[src/rtl/ssd1306_microcode_pkg.sv]
// Shared definitions for the SSD1306 microcode format: opcodes, field positions
// and the sequencer state encoding. Also used by the ROM image generator.
package ssd1306_microcode_pkg;

  localparam int INSTR_WIDTH   = 10;
  localparam int OPCODE_MSB    = 9;
  localparam int OPCODE_LSB    = 8;
  localparam int PAYLOAD_WIDTH = 8;

  typedef enum logic [1:0] {
    OP_CMD   = 2'b00,
    OP_DATA  = 2'b01,
    OP_DELAY = 2'b10,
    OP_END   = 2'b11
  } opcode_e;

  typedef enum logic [2:0] {
    ST_IDLE,
    ST_FETCH,
    ST_SEND,
    ST_DELAY,
    ST_FINISH
  } seq_state_e;

  function automatic opcode_e instr_opcode(input logic [INSTR_WIDTH-1:0] instr);
    return opcode_e'(instr[OPCODE_MSB:OPCODE_LSB]);
  endfunction

  function automatic logic [PAYLOAD_WIDTH-1:0] instr_payload(input logic [INSTR_WIDTH-1:0] instr);
    return instr[PAYLOAD_WIDTH-1:0];
  endfunction

endpackage

[src/rtl/ssd1306_delay_timer.sv]
// Load/decrement interval timer. expired is high during the final cycle of the
// loaded interval, so a caller that leaves on expired spends exactly load_value cycles.
module ssd1306_delay_timer #(
  parameter int COUNT_WIDTH = 18
) (
  input  logic                   clk,
  input  logic                   reset_n,
  input  logic                   load,
  input  logic [COUNT_WIDTH-1:0] load_value,
  input  logic                   enable,
  output logic                   expired
);

  logic [COUNT_WIDTH-1:0] count;

  // NOTE: sequential state is assigned with <= so every flop samples pre-edge values.
  always_ff @(posedge clk or negedge reset_n) begin
    if (!reset_n) begin
      count <= '0;
    end else if (load) begin
      count <= load_value;
    end else if (enable && count != '0) begin
      count <= count - COUNT_WIDTH'(1);
    end
  end

  assign expired = (count == COUNT_WIDTH'(1));

endmodule

[src/rtl/ssd1306_microcode_sequencer.sv]
// Fetches 10-bit microinstructions from the init/refresh ROM and executes them:
// CMD/DATA bytes go to the SPI transmitter, DELAY instructions are timed locally.
module ssd1306_microcode_sequencer
  import ssd1306_microcode_pkg::*;
#(
  parameter  int ROM_SIZE          = 40,
  parameter  int DATA_WIDTH        = 10,
  parameter  int DELAY_UNIT_CYCLES = 1000,
  localparam int ADDRESS_BITS      = $clog2(ROM_SIZE)
) (
  input  logic                    clk,
  input  logic                    reset_n,
  input  logic                    start,
  output logic                    busy,
  output logic                    done,
  output logic [ADDRESS_BITS-1:0] rom_address,
  input  logic [DATA_WIDTH-1:0]   rom_data,
  input  logic                    rom_overflow,
  output logic [7:0]              tx_data,
  output logic                    tx_dc,
  output logic                    tx_valid,
  input  logic                    tx_ready
);

  localparam int COUNT_WIDTH = $clog2(255 * DELAY_UNIT_CYCLES + 1);
  localparam logic [ADDRESS_BITS-1:0] LAST_ADDRESS = ADDRESS_BITS'(ROM_SIZE - 1);

  seq_state_e              state, state_next;
  logic [ADDRESS_BITS-1:0] address_next;
  logic [DATA_WIDTH-1:0]   instr_q, instr_next;
  logic                    busy_next, done_next, valid_next;
  logic                    advance, timer_load, timer_expired;
  opcode_e                 fetch_op;
  logic [7:0]              fetch_payload;
  logic [COUNT_WIDTH-1:0]  delay_cycles;

  assign fetch_op      = instr_opcode(rom_data);
  assign fetch_payload = instr_payload(rom_data);
  assign delay_cycles  = COUNT_WIDTH'(fetch_payload) * COUNT_WIDTH'(DELAY_UNIT_CYCLES);

  // The byte on offer comes straight from the instruction register, which only
  // changes in FETCH, so tx_data/tx_dc hold steady for the whole handshake.
  assign tx_data = instr_payload(instr_q);
  assign tx_dc   = (instr_opcode(instr_q) == OP_DATA);

  ssd1306_delay_timer #(
    .COUNT_WIDTH (COUNT_WIDTH)
  ) u_delay_timer (
    .clk        (clk),
    .reset_n    (reset_n),
    .load       (timer_load),
    .load_value (delay_cycles),
    .enable     (state == ST_DELAY),
    .expired    (timer_expired)
  );

  always_ff @(posedge clk or negedge reset_n) begin
    if (!reset_n) begin
      state       <= ST_IDLE;
      rom_address <= '0;
      instr_q     <= '0;
      busy        <= 1'b0;
      done        <= 1'b0;
      tx_valid    <= 1'b0;
    end else begin
      state       <= state_next;
      rom_address <= address_next;
      instr_q     <= instr_next;
      busy        <= busy_next;
      done        <= done_next;
      tx_valid    <= valid_next;
    end
  end

  // NOTE: every signal written here gets a default first, so no path infers a latch.
  always_comb begin
    state_next   = state;
    address_next = rom_address;
    instr_next   = instr_q;
    busy_next    = busy;
    done_next    = done;
    valid_next   = tx_valid;
    advance      = 1'b0;
    timer_load   = 1'b0;

    unique case (state)
      ST_IDLE: begin
        if (start) begin
          state_next   = ST_FETCH;
          address_next = '0;
          busy_next    = 1'b1;
          done_next    = 1'b0;
        end
      end
      ST_FETCH: begin
        instr_next = rom_data;
        if (rom_overflow || fetch_op == OP_END) begin
          state_next = ST_FINISH;
        end else if (fetch_op == OP_DELAY) begin
          if (fetch_payload == 8'd0) begin
            advance = 1'b1;
          end else begin
            timer_load = 1'b1;
            state_next = ST_DELAY;
          end
        end else begin
          state_next = ST_SEND;
          valid_next = 1'b1;
        end
      end
      ST_SEND: begin
        if (tx_ready) begin
          valid_next = 1'b0;
          advance    = 1'b1;
        end
      end
      ST_DELAY: begin
        if (timer_expired) advance = 1'b1;
      end
      ST_FINISH: begin
        state_next   = ST_IDLE;
        address_next = '0;
        busy_next    = 1'b0;
        done_next    = 1'b1;
      end
      default: state_next = ST_IDLE;
    endcase

    // End of ROM finishes instead of wrapping back to address 0.
    if (advance) begin
      if (rom_address == LAST_ADDRESS) begin
        state_next = ST_FINISH;
      end else begin
        state_next   = ST_FETCH;
        address_next = rom_address + ADDRESS_BITS'(1);
      end
    end
  end

endmodule
[config.mk]
export PLATFORM = asap7
export DESIGN_NAME = ssd1306_microcode_sequencer
export DESIGN_NICKNAME = d
export VERILOG_FILES = /design/src/rtl/ssd1306_microcode_pkg.sv /design/src/rtl/ssd1306_delay_timer.sv /design/src/rtl/ssd1306_microcode_sequencer.sv
export SDC_FILE = /design/constraint.sdc
export NUM_CORES = 1
export LEC_CHECK = 0
export CAP_MARGIN = 10
export CORE_AREA = 0.8 0.8 12.8 13
export CORNER = TC
export CTS_CLUSTER_DIAMETER = 5
export DETAILED_ROUTE_END_ITERATION = 8
export DIE_AREA = 0 0 13.6 13.8
export DONT_BUFFER_PORTS = 1
export GPL_TIMING_DRIVEN = 0
export HOLD_SLACK_MARGIN = 6.0
export PLACE_DENSITY = 0.65
export SLEW_MARGIN = 30
export SYNTH_ARGS = -nofsm -noshare
export SYNTH_HDL_FRONTEND = slang
export SYNTH_SLANG_ARGS = --single-unit
[constraint.sdc]
# times in ps, capacitances in fF
create_clock -name clk -period 1769 [get_ports clk]
set_input_delay 176.9 -clock clk [delete_from_list [all_inputs] [get_ports clk]]
set_output_delay 176.9 -clock clk [all_outputs]
set_load 3 [all_outputs]
Yosys cells after proc, flatten, opt, wreduce, memory -nomap -nowiden:

Index checks and enable logic that the tools add are counted.

* output and inout port bits: 18
* input port bits: 15
* bits in registers: 40

* reduce and logical (&&, ||, !) cells: 12
* add/sub/neg operators: 2
* multiplexer cells: 31
* $mul: 1
* equal/unequal tests: 16

Operators by type and width (count)
* $mux 18: 2
* $eq 18x1->1 const B: 1
* $mux 3: 6
* $mux 6: 3
* $reduce_bool 18->1: 1
* $sub 18x1->18 const B: 1
* $mul 8x7->15 const B: 1
* $mux 1: 14
* $pmux 6 s2: 1
* $pmux 3 s3: 1
* $logic_not 8->1: 1
* $ne 2x2->1 const B: 4
* $add 6x1->6 const B: 1
* $eq 3x2->1 const B: 2
* $eq 6x6->1 const B: 1
* $pmux 1 s2: 3
* $reduce_bool 2->1: 3
* $ne 5x5->1 const B: 1
* $eq 2x2->1 const B: 2
* $reduce_and 4->1: 1
* $eq 3x1->1 const B: 1
* $eq 3x3->1 const B: 1
* $logic_not 3->1: 1
* $ne 3x3->1 const B: 1
* 8 further kinds: 8

Longest topological paths before layout:

Gate-level depths: netlist of run 1.

* word-level depth: 7
* depth in mapped cells: 16

Hierarchy:

From an unflattened synthesis of run 1, not the netlist that was laid out.

* cell total of the unflattened synthesis: 463
* area, all modules: 58.699 um2

By module, submodules not included
* ssd1306_microcode_sequencer: seq. area each 8.340 um2, instances 1, area each 41.159 um2, cells each 343
* ssd1306_delay_timer: seq. area each 6.823 um2, instances 1, area each 17.540 um2, cells each 120

Least setup slack after synthesis of run 1:

OpenSTA, ideal clock, no wires.

* path type: input port to flip-flop
* from: input rom_data[3]
* to: register u_delay_timer.count[14]
* path slack: 998.7 ps
* arrival: 751.3 ps
* buffers on the path: 2
* stages: 14
* cell sequence: BUFx3 -> BUFx2 -> XNOR2x2 -> OA21x2 -> AO21x1 -> FAx1 -> INVx1 -> FAx1 -> MAJx2 -> MAJx2 -> OA211x2 -> OR4x1 -> XNOR2x1 -> AO21x1

* word-level cells in the longest chain between the ends: 6

Ends and longest elaborated chain
* start: declaration: line ssd1306_microcode_sequencer.sv:17 `input logic [DATA_WIDTH-1:0] rom_data,`
* parallel branches: the longest is 6 deep, another holds $mul 8x7->15
* end signal: assignment: line ssd1306_delay_timer.sv:21 `count <= load_value;`
* end signal: assignment: line ssd1306_delay_timer.sv:23 `count <= count - COUNT_WIDTH'(1);`
* end: declaration: line ssd1306_delay_timer.sv:14 `logic [COUNT_WIDTH-1:0] count;`

Parallel ways; which one is timed is not known.
A chain may end at the register's enable or synchronous reset.

Worst setup path in the final report of run 1:

Ends and elaborated chain as after synthesis.

==> results of run 1 <==
[per-layer routing]
layer	vias to the layer above	track usage, %
M4	24	2.21
M1	1446	-
M3	141	13.5
M2	2055	14.7
M6	0	0
M5	0	1.25
M7	-	0
[worst paths after layout]
kind / start / slack [ps] / end
min: done / 58 / done
min in group asynchronous: reset_n / 93 / u_delay_timer.count[4]
max in group asynchronous: reset_n / 1658 / u_delay_timer.count[9]
min reg2reg: done / 58 / done
max: rom_data[3] / 1015 / u_delay_timer.count[14]
max reg2reg: state[0] / 1430 / rom_address[3]
[where the power goes]
group          switching (W)  internal [W]  total (W)
sequential                 0     0.0000166  0.0000166
clock             0.00000892    0.00000826  0.0000172
combinational      0.0000320     0.0000350  0.0000671
[Yosys cell counts (all sizes together), types with 9 or more instances]
| library cell | number | share of area [%] |
|---|---|---|
| INV | 53 | 4.1 |
| AO21 | 44 | 6.9 |
| AND2 | 40 | 6.4 |
| DFFASRHQN | 40 | 27 |
| AND3 | 34 | 5.4 |
| XNOR2 | 34 | 9.8 |
| BUF | 28 | 4.6 |
| FA | 19 | 6.9 |
| NOR2 | 16 | 2.5 |
| NAND2 | 15 | 2.5 |
| OA21 | 14 | 2.6 |
| OR3 | 13 | 2.0 |
| AND4 | 10 | 1.8 |
| XOR2 | 10 | 2.9 |
| AOI21 | 9 | 1.9 |
[sequential cells by signal, summed over array words and instances, names as in the netlist]
name / cells
u_delay_timer.count: 18
tx_valid: 1
rom_address: 6
done: 1
busy: 1
instr_q: 10
state: 3
[cell families (layout without fill, tap and decap cells)]
group	after synthesis	after routing	share of synthesized area, %
AO/OA/AOI/OAI	95	95	18.4
XOR/XNOR	44	44	12.7
adder cells (fa/ha/maj)	25	25	8.37
buffers and inverters	81	89	8.79
flip-flops	40	40	27.1
other	1	40	0.0783
AND/OR/NAND/NOR	145	145	24.5
[per-stage QoR]
step / cell area, um2 / std cells / util (%)
global placement: 60.2 / 560 / 41.3
detailed placement: 60.2 / 560 / 41.3
floorplan: 57.6 / 470 / -
finish: 61.1 / 568 / 41.9
CTS: 61.1 / 568 / 41.9
global route: 61.1 / 568 / 41.9
[final cells by class]
class / count / area (um2)
fill: 747 / 84.6
tap: 90 / 2.62
tie: 40 / 1.75
buffer: 28 / 2.60
multi-input combinational: 309 / 35.8
clock inverter: 1 / 0.0729
clock buffer: 7 / 0.787
sequential: 40 / 15.2
inverter: 53 / 2.32
[worst register-to-register path, stage delays in order (launching register included)]
cell         delay (ps)
DFFASRHQNx1          82
INVx1                30
AND5x2               62
AO21x1               26
AO21x1               23
BUFx3                32
AND2x2               28
AND3x1               25
AO21x1               17
==> metrics, run 1 <==
outcome completed; core box area 146 um2; wl on M2 380 um; post-synthesis sequential element count 40; smallest hold slack 57.8 ps; CP max FO 10; worst-path cell chain BUFx3 > BUFx2 > XNOR2x2 > OA21x2 > AO21x1 > FAx1 > INVx1 > FAx1 > MAJx2 > MAJx2 > OA211x2 > OR4x1 > XNOR2x1 > AO21x1; period utilization 42.6%; Worst Path Arrival 793 ps; Slew @ Worst Pin 187 ps; fin crit period 754 ps; Clk Latency, worst-skew pair 58 ps; Clk Tree Root Cell BUFx4; Pins Over Slew Limit 0; Synth Flop Type DFFASRHQNx1; Post-CTS Resized 0; Yosys warning total 1; Antenna diodes 0; M3 WL post-DR 493 um; VDD IR max 0.558 mV; worst-case clock buffer depth 2; CP top delay family adder cells; max_slew headroom 41.5%; clock sinks 40; Final Hold Fails 0; max frequency 1330 MHz; post-CTS setup buffers 0; Nets 511; drt wl/cell 1.69 um; RSZ-0062 raised after global routing no; pre-CTS worst setup slack 956 ps; die area 188 um2; commonest non-fill, non-tap cell in the layout INVx1; Worst Hold Path Cells 1; Min-Delay Path Class flop to flop; Final TNS setup 0 ps; global route total overflow 0; mean post-synth cell area 0.130 um2; vias per cell 6.45; CP Launch Type primary input; Final Worst Setup Slack 1015 ps; Pwr per Cell Area 1650 mW/mm2; Worst path slowest cell FAx1; I/O Buffers 0; vias in the first global route 3525; GR Util All Layers 6.51%; HPWL after DPL 768 um; WL M4 67 um; Clock Skew 4.71 ps; first-pass GRT wire length 1.59 mm; Final setup viols 0; first drt pass iteration count 3; CP bufs+invs 3; FFs w/ async S/R, synth 100%; Unique masters post-synth 40; GP Congestion 0.524; Leakage Power 49.1 nW; share of cells above drive strength 1 32.0%; uppermost routed layer M5; initial core utilization 38.4%; First DRT Iteration DRCs 107; overall power 0.000101 W; CP max stage delay 141 ps; CTS Hold Bufs 0; Worst Path Class, Setup primary input to flop; num ports 33; R2R depth 8; Total Wirelength 961 um; largest net degree at the start of global routing 41; crit end category flop; site row count 45; Die Y 13.8 um; Routed Antenna Nets 0; Clock Pin Slew Worst Setup and Hold Paths 24 ps; Max Cap Viol 0; CTS tree done; commonest non-fill, non-tap cells in the layout 53 x INVx1, 44 x AO21x1, 40 x DFFASRHQNx1, 40 x TIEHIx1, 39 x AND2x2; Num CTS Buffers 5; WP depth 14; synthesized instance count 431; post-route DRC violation count 0; via count 3666; mapped cell area 55.9 um2; CTS HTree Levels 2; WP data required 1808 ps; Layout area overhead 9.29%; post-synthesis sequential area ratio 27.1%; die width 13.6 um
No activity file was read; power rests on OpenSTA's default activity.
==> inputs of run 2 (changes only) <==
--- a/config.mk
+++ b/config.mk
@@ -14,7 +14,7 @@
 export DONT_BUFFER_PORTS = 1
 export GPL_TIMING_DRIVEN = 0
 export HOLD_SLACK_MARGIN = 6.0
-export PLACE_DENSITY = 0.65
+export PLACE_DENSITY = 0.67
 export SLEW_MARGIN = 30
 export SYNTH_ARGS = -nofsm -noshare
 export SYNTH_HDL_FRONTEND = slang
==> constraint.sdc (replaced) <==
# times in ps, capacitances in fF
create_clock -name clk -period 650 [get_ports clk]
set_input_delay 65 -clock clk [delete_from_list [all_inputs] [get_ports clk]]
set_output_delay 65 -clock clk [all_outputs]
set_load 3 [all_outputs]
==> run 2 against run 1 <==
  * Sequential share of layout area fell by 0.065 points
  * Clock power rose to 2.8 times the previous value
  * Utilization rose by 0.11 points
  * Design area rose by 0.26%
  * Highest routed layer unchanged
  * Sequential power rose to 2.7 times the previous value
  * Global-route usage barely moved
  * Critical path depth did not move
  * Die area did not move
==> metrics, run 2 (synthesized netlist as in run 1, its figures left out) <==
core box area 146 um2; Pins Over Slew Limit 0; post-CTS setup buffers 0; Final Hold Fails 0; Largest register FFs 18; Worst path slowest cell FAx1; HPWL after DPL 762 um; Top Registers u_delay_timer.count: 18 flops, instr_q: 10 flops, rom_address: 6 flops; overall power 0.000277 W; site row count 45; Max Cap Viol 0; Layout area overhead 9.58%; Antenna diodes 0; First DRT Iteration DRCs 83; CTS HTree Levels 2; Final setup viols 0; max_slew headroom 41.9%; Nets 513; largest register by flop count u_delay_timer.count; outcome completed; Clock Skew 3.99 ps; max frequency 1600 MHz; cell area after layout 61.2 um2; CP max stage delay 131 ps; Non-Filler Instances 570; wl on M2 372 um; die width 13.6 um; Min-Delay Path Class primary input to flop; worst-path cell chain BUFx6f > OR2x2 > NAND2x1 > NAND2x1 > FAx1 > FAx1 > INVx1 > FAx1 > MAJx2 > MAJx2 > OA211x2 > OR4x1 > XNOR2x1 > AO21x1; M3 WL post-DR 491 um; WL M4 76 um; via count 3760; WP data required 692 ps; drt wl/cell 1.68 um; fin crit period 626 ps; Clk Tree Root Cell BUFx4; CTS tree done; die area 188 um2; R2R depth 8; pre-CTS worst setup slack -42.9 ps; Die Y 13.8 um; post-route DRC violation count 0; Worst Hold Path Cells 2; clock sinks 40; global route total overflow 0; first-pass GRT wire length 1.59 mm; commonest non-fill, non-tap cell in the layout INVx1; period utilization 96.4%; Clock Pin Slew Worst Setup and Hold Paths 26 ps; GP Congestion 0.548; VDD IR max 1.29 mV; worst-case clock buffer depth 2; Slew @ Worst Pin 186 ps; first drt pass iteration count 3; GR Util All Layers 6.47%; placed cell areas 60.2 um2; Post-CTS Resized 0; num ports 33; CP max FO 10; RSZ-0062 raised after global routing no; Num CTS Buffers 5; initial core utilization 38.4%; Worst Path Class, Setup primary input to flop; vias in the first global route 3540; CP Launch Type primary input; Pwr per Cell Area 4520 mW/mm2; share of cells above drive strength 1 32.3%; Routed Antenna Nets 0; Clk Latency, worst-skew pair 59 ps; Leakage Power 49.3 nW; crit end category flop; vias per cell 6.60; Total Wirelength 959 um; largest net degree at the start of global routing 41; commonest non-fill, non-tap cells in the layout 53 x INVx1, 44 x AO21x1, 40 x DFFASRHQNx1, 40 x TIEHIx1, 39 x AND2x2; Worst Path Arrival 668 ps; Final Worst Setup Slack 23.6 ps; I/O Buffers 0; Inst Count DP 560; most used cell, CP FAx1
==> run 2: cell count changes in the layout (fill, tap and decap cells not counted) <==
cell | previous run | this run
BUFx2 | 19 | 20
INVx4 | 0 | 1
==> run 2: area by class of cell <==
class | instances | area [um2]
clock buffers | 6 | 0.714
flip-flops and latches | 40 | 15.2
clock inverters | 2 | 0.160
inverters | 53 | 2.32
fillers | 725 | 84.4
repair buffers | 2 | 0.146
multi-input cells | 309 | 35.8
well taps | 90 | 2.62
plain buffers | 28 | 2.60
tie cells | 40 | 1.75
==> run 2: final timing paths <==
check | slack, ps | start | end
max | 24 | rom_data[0] | u_delay_timer.count[14]
min | 11 | rom_data[9] | tx_valid
max reg2reg | 309 | state[0] | rom_address[3]
min reg2reg | 57 | done | done
max in group asynchronous | 574 | reset_n | instr_q[6]
min in group asynchronous | 34 | reset_n | rom_address[1]
==> run 2: metal layers <==
metal | GRT usage, % | vias up | share of wire (%)
M7 | 0 | - | 0
M3 | 13.3 | 164 | 51
M4 | 2.10 | 22 | 7.9
M5 | 1.61 | 0 | 2.0
M2 | 14.5 | 2123 | 39
M1 | - | 1451 | -
M6 | 0 | 0 | 0
==> run 2: critical path: cells and delay by family <==
family	cells	cell delay [ps]
adder cells (fa/ha/maj)	5	381
AO/OA/AOI/OAI	2	60
AND/OR/NAND/NOR	4	107
buffers and inverters	2	37
XOR/XNOR	1	15
==> run 2: timing repair <==
item	4_1_cts	5_1_grt
hold buffers	1	1
hold endpoints to repair	40	1
endpoints found under the setup margin	0	1
==> run 2: metrics by stage <==
step / hold WS (ps) / setup TNS (ps) / util [%]
floorplan: 43.8 / 0 / -
global placement: 45.9 / -89.4 / 41.3
detailed placement: 45.7 / -117 / 41.3
CTS: 7.04 / 0 / 42.0
global route: 7.42 / 0 / 42.0
finish: 10.9 / 0 / 42.0
==> run 2: power breakdown <==
group | switching (W) | total, W | internal (W)
clock network | 0.0000266 | 0.0000483 | 0.0000217
registers | 0 | 0.0000452 | 0.0000452
logic | 0.0000881 | 0.000184 | 0.0000954
==> inputs of run 3 (changes only) <==
--- a/config.mk
+++ b/config.mk
@@ -15,7 +15,6 @@
 export GPL_TIMING_DRIVEN = 0
 export HOLD_SLACK_MARGIN = 6.0
 export PLACE_DENSITY = 0.67
-export SLEW_MARGIN = 30
 export SYNTH_ARGS = -nofsm -noshare
 export SYNTH_HDL_FRONTEND = slang
 export SYNTH_SLANG_ARGS = --single-unit
==> constraint.sdc (replaced) <==
# times in ps, capacitances in fF
create_clock -name clk -period 570 [get_ports clk]
set_input_delay 57 -clock clk [delete_from_list [all_inputs] [get_ports clk]]
set_output_delay 57 -clock clk [all_outputs]
set_load 3 [all_outputs]
==> run 3 against run 2 <==
  * Critical endpoint is now u_delay_timer.count[16]
  * Clock skew is 0.35 ps lower
  * Power increased by 15%
  * Clock power grew 6.0%
  * First-iteration DRC count up 6.0%
  * Non-clock buffer count rose by 4
==> metrics, run 3 (synthesized netlist as in run 1, its figures left out) <==
crit end category flop; die area 188 um2; Top Registers u_delay_timer.count: 18 flops, instr_q: 10 flops, rom_address: 6 flops; post-route DRC violation count 0; first drt pass iteration count 3; WP data required 608 ps; Worst Path Arrival 575 ps; Clk Tree Root Cell BUFx4; vias in the first global route 3493; max frequency 1860 MHz; CTS tree done; core box area 146 um2; Layout area overhead 10.6%; Final Worst Setup Slack 33.4 ps; First DRT Iteration DRCs 88; Pins Over Slew Limit 0; HPWL after DPL 756 um; die width 13.6 um; largest register by flop count u_delay_timer.count; CTS HTree Levels 2; fin crit period 537 ps; via count 3714; commonest non-fill, non-tap cells in the layout 53 x INVx1, 44 x AO21x1, 40 x DFFASRHQNx1, 40 x TIEHIx1, 39 x AND2x2; Post-CTS Resized 0; Antenna diodes 0; wl on M2 359 um; pre-CTS worst setup slack -105 ps; share of cells above drive strength 1 32.7%; vias per cell 6.48; largest net degree at the start of global routing 41; I/O Buffers 0; Pwr per Cell Area 5160 mW/mm2; overall power 0.000319 W; Leakage Power 50.1 nW; Worst Setup EP u_delay_timer.count[16]; Final Hold Fails 0; max_slew headroom 44.2%; Nets 517; RR Endpoint rom_address[3]; worst reg2reg setup slack 231 ps; worst-case clock buffer depth 2; commonest non-fill, non-tap cell in the layout INVx1; GR Util All Layers 6.33%; Die Y 13.8 um; M3 WL post-DR 482 um; CP max FO 10; Final TNS setup 0 ps; Final setup viols 0; Routed Antenna Nets 0; RSZ-0062 raised after global routing no; drt wl/cell 1.64 um; Worst Path Class, Setup primary input to flop; outcome completed; CP Launch Type primary input; Min-Delay Path Class primary input to flop; period utilization 94.1%; site row count 45; VDD IR max 1.65 mV; Max Cap Viol 0; Total Wirelength 939 um; first-pass GRT wire length 1.58 mm; global route total overflow 0; num ports 33; initial core utilization 38.4%; CP Launch Point rom_data[4]; Largest register FFs 18; GP Congestion 0.553; Clock Skew 3.64 ps; R2R depth 8; R2R Path Start state[0]; Num CTS Buffers 5; Clock Pin Slew Worst Setup and Hold Paths 25 ps; WL M4 77 um; clock sinks 40; Clk Latency, worst-skew pair 57 ps; Slew @ Worst Pin 179 ps
run 3: cell count changes in the layout (fill, tap and decap cells not counted):
cell / delta
BUFx12f: +2
BUFx3: +3
BUFx6f: -1
INVx3: -1
run 3: timing repair:
item                                   in CTS  in global routing
endpoints found under the hold margin      42                  0
pin swaps                                   1                  1
setup buffers                               2                  1
hold buffers                                3                  0
setup endpoints to repair                   5                  1
run 3: worst max-delay path, cell delays in order:
cell	delay [ps]
BUFx2	33
INVx1	32
FAx1	78
INVx1	19
FAx1	39
INVx1	18
FAx1	108
AOI21x1	45
OR2x2	31
AO31x2	22
AND5x1	43
OR4x1	20
AND3x2	26
run 3: cell type report:
cell class                 instances  area (um2)
fill                             719        83.8
multi-input combinational        309        35.8
sequential                        40        15.2
buffer                            28        2.84
tap                               90        2.62
inverter                          53        2.32
tie                               40        1.75
clock buffer                       6       0.714
timing repair buffer               6       0.539
clock inverter                     1      0.0875
run 3: worst min-delay path by stage:
stage | start | to | depth (start not counted)
3_3_place_gp | reset_n | rom_address[1] | 0
6_report | rom_data[7] | instr_q[7] | 2
5_1_grt | rom_data[8] | instr_q[8] | 2
2_1_floorplan | reset_n | busy | 0
3_5_place_dp | reset_n | rom_address[2] | 0
4_1_cts | rom_data[8] | instr_q[8] | 2
run 3: layer usage:
layer | vias to the layer above | track usage, % | part of all wire (%)
M6 | 0 | 0 | 0
M3 | 162 | 13.1 | 51
M2 | 2066 | 14.5 | 38
M4 | 28 | 1.78 | 8.2
M5 | 0 | 1.34 | 2.0
M7 | - | 0 | 0
M1 | 1458 | - | -
run 3: report_power, final:
group | switching (W) | total (W) | leakage, nW | internal [W]
Sequential | 0 | 0.0000515 | 6.35 | 0.0000515
Combinational | 0.000102 | 0.000216 | 42.8 | 0.000114
Clock | 0.0000271 | 0.0000512 | 1.01 | 0.0000241
Total | 0.000129 | 0.000319 | 50.1 | 0.000190
run 3: metrics by stage:
stage / hold WS (ps) / util, % / instances / area (um2)
floorplan: 35.8 / - / 470 / 57.8
global placement: 38.0 / 41.5 / 560 / 60.5
detailed placement: 37.9 / 41.5 / 560 / 60.5
CTS: 15.6 / 42.4 / 572 / 61.7
global route: 14.4 / 42.4 / 573 / 61.8
finish: 16.7 / 42.4 / 573 / 61.8
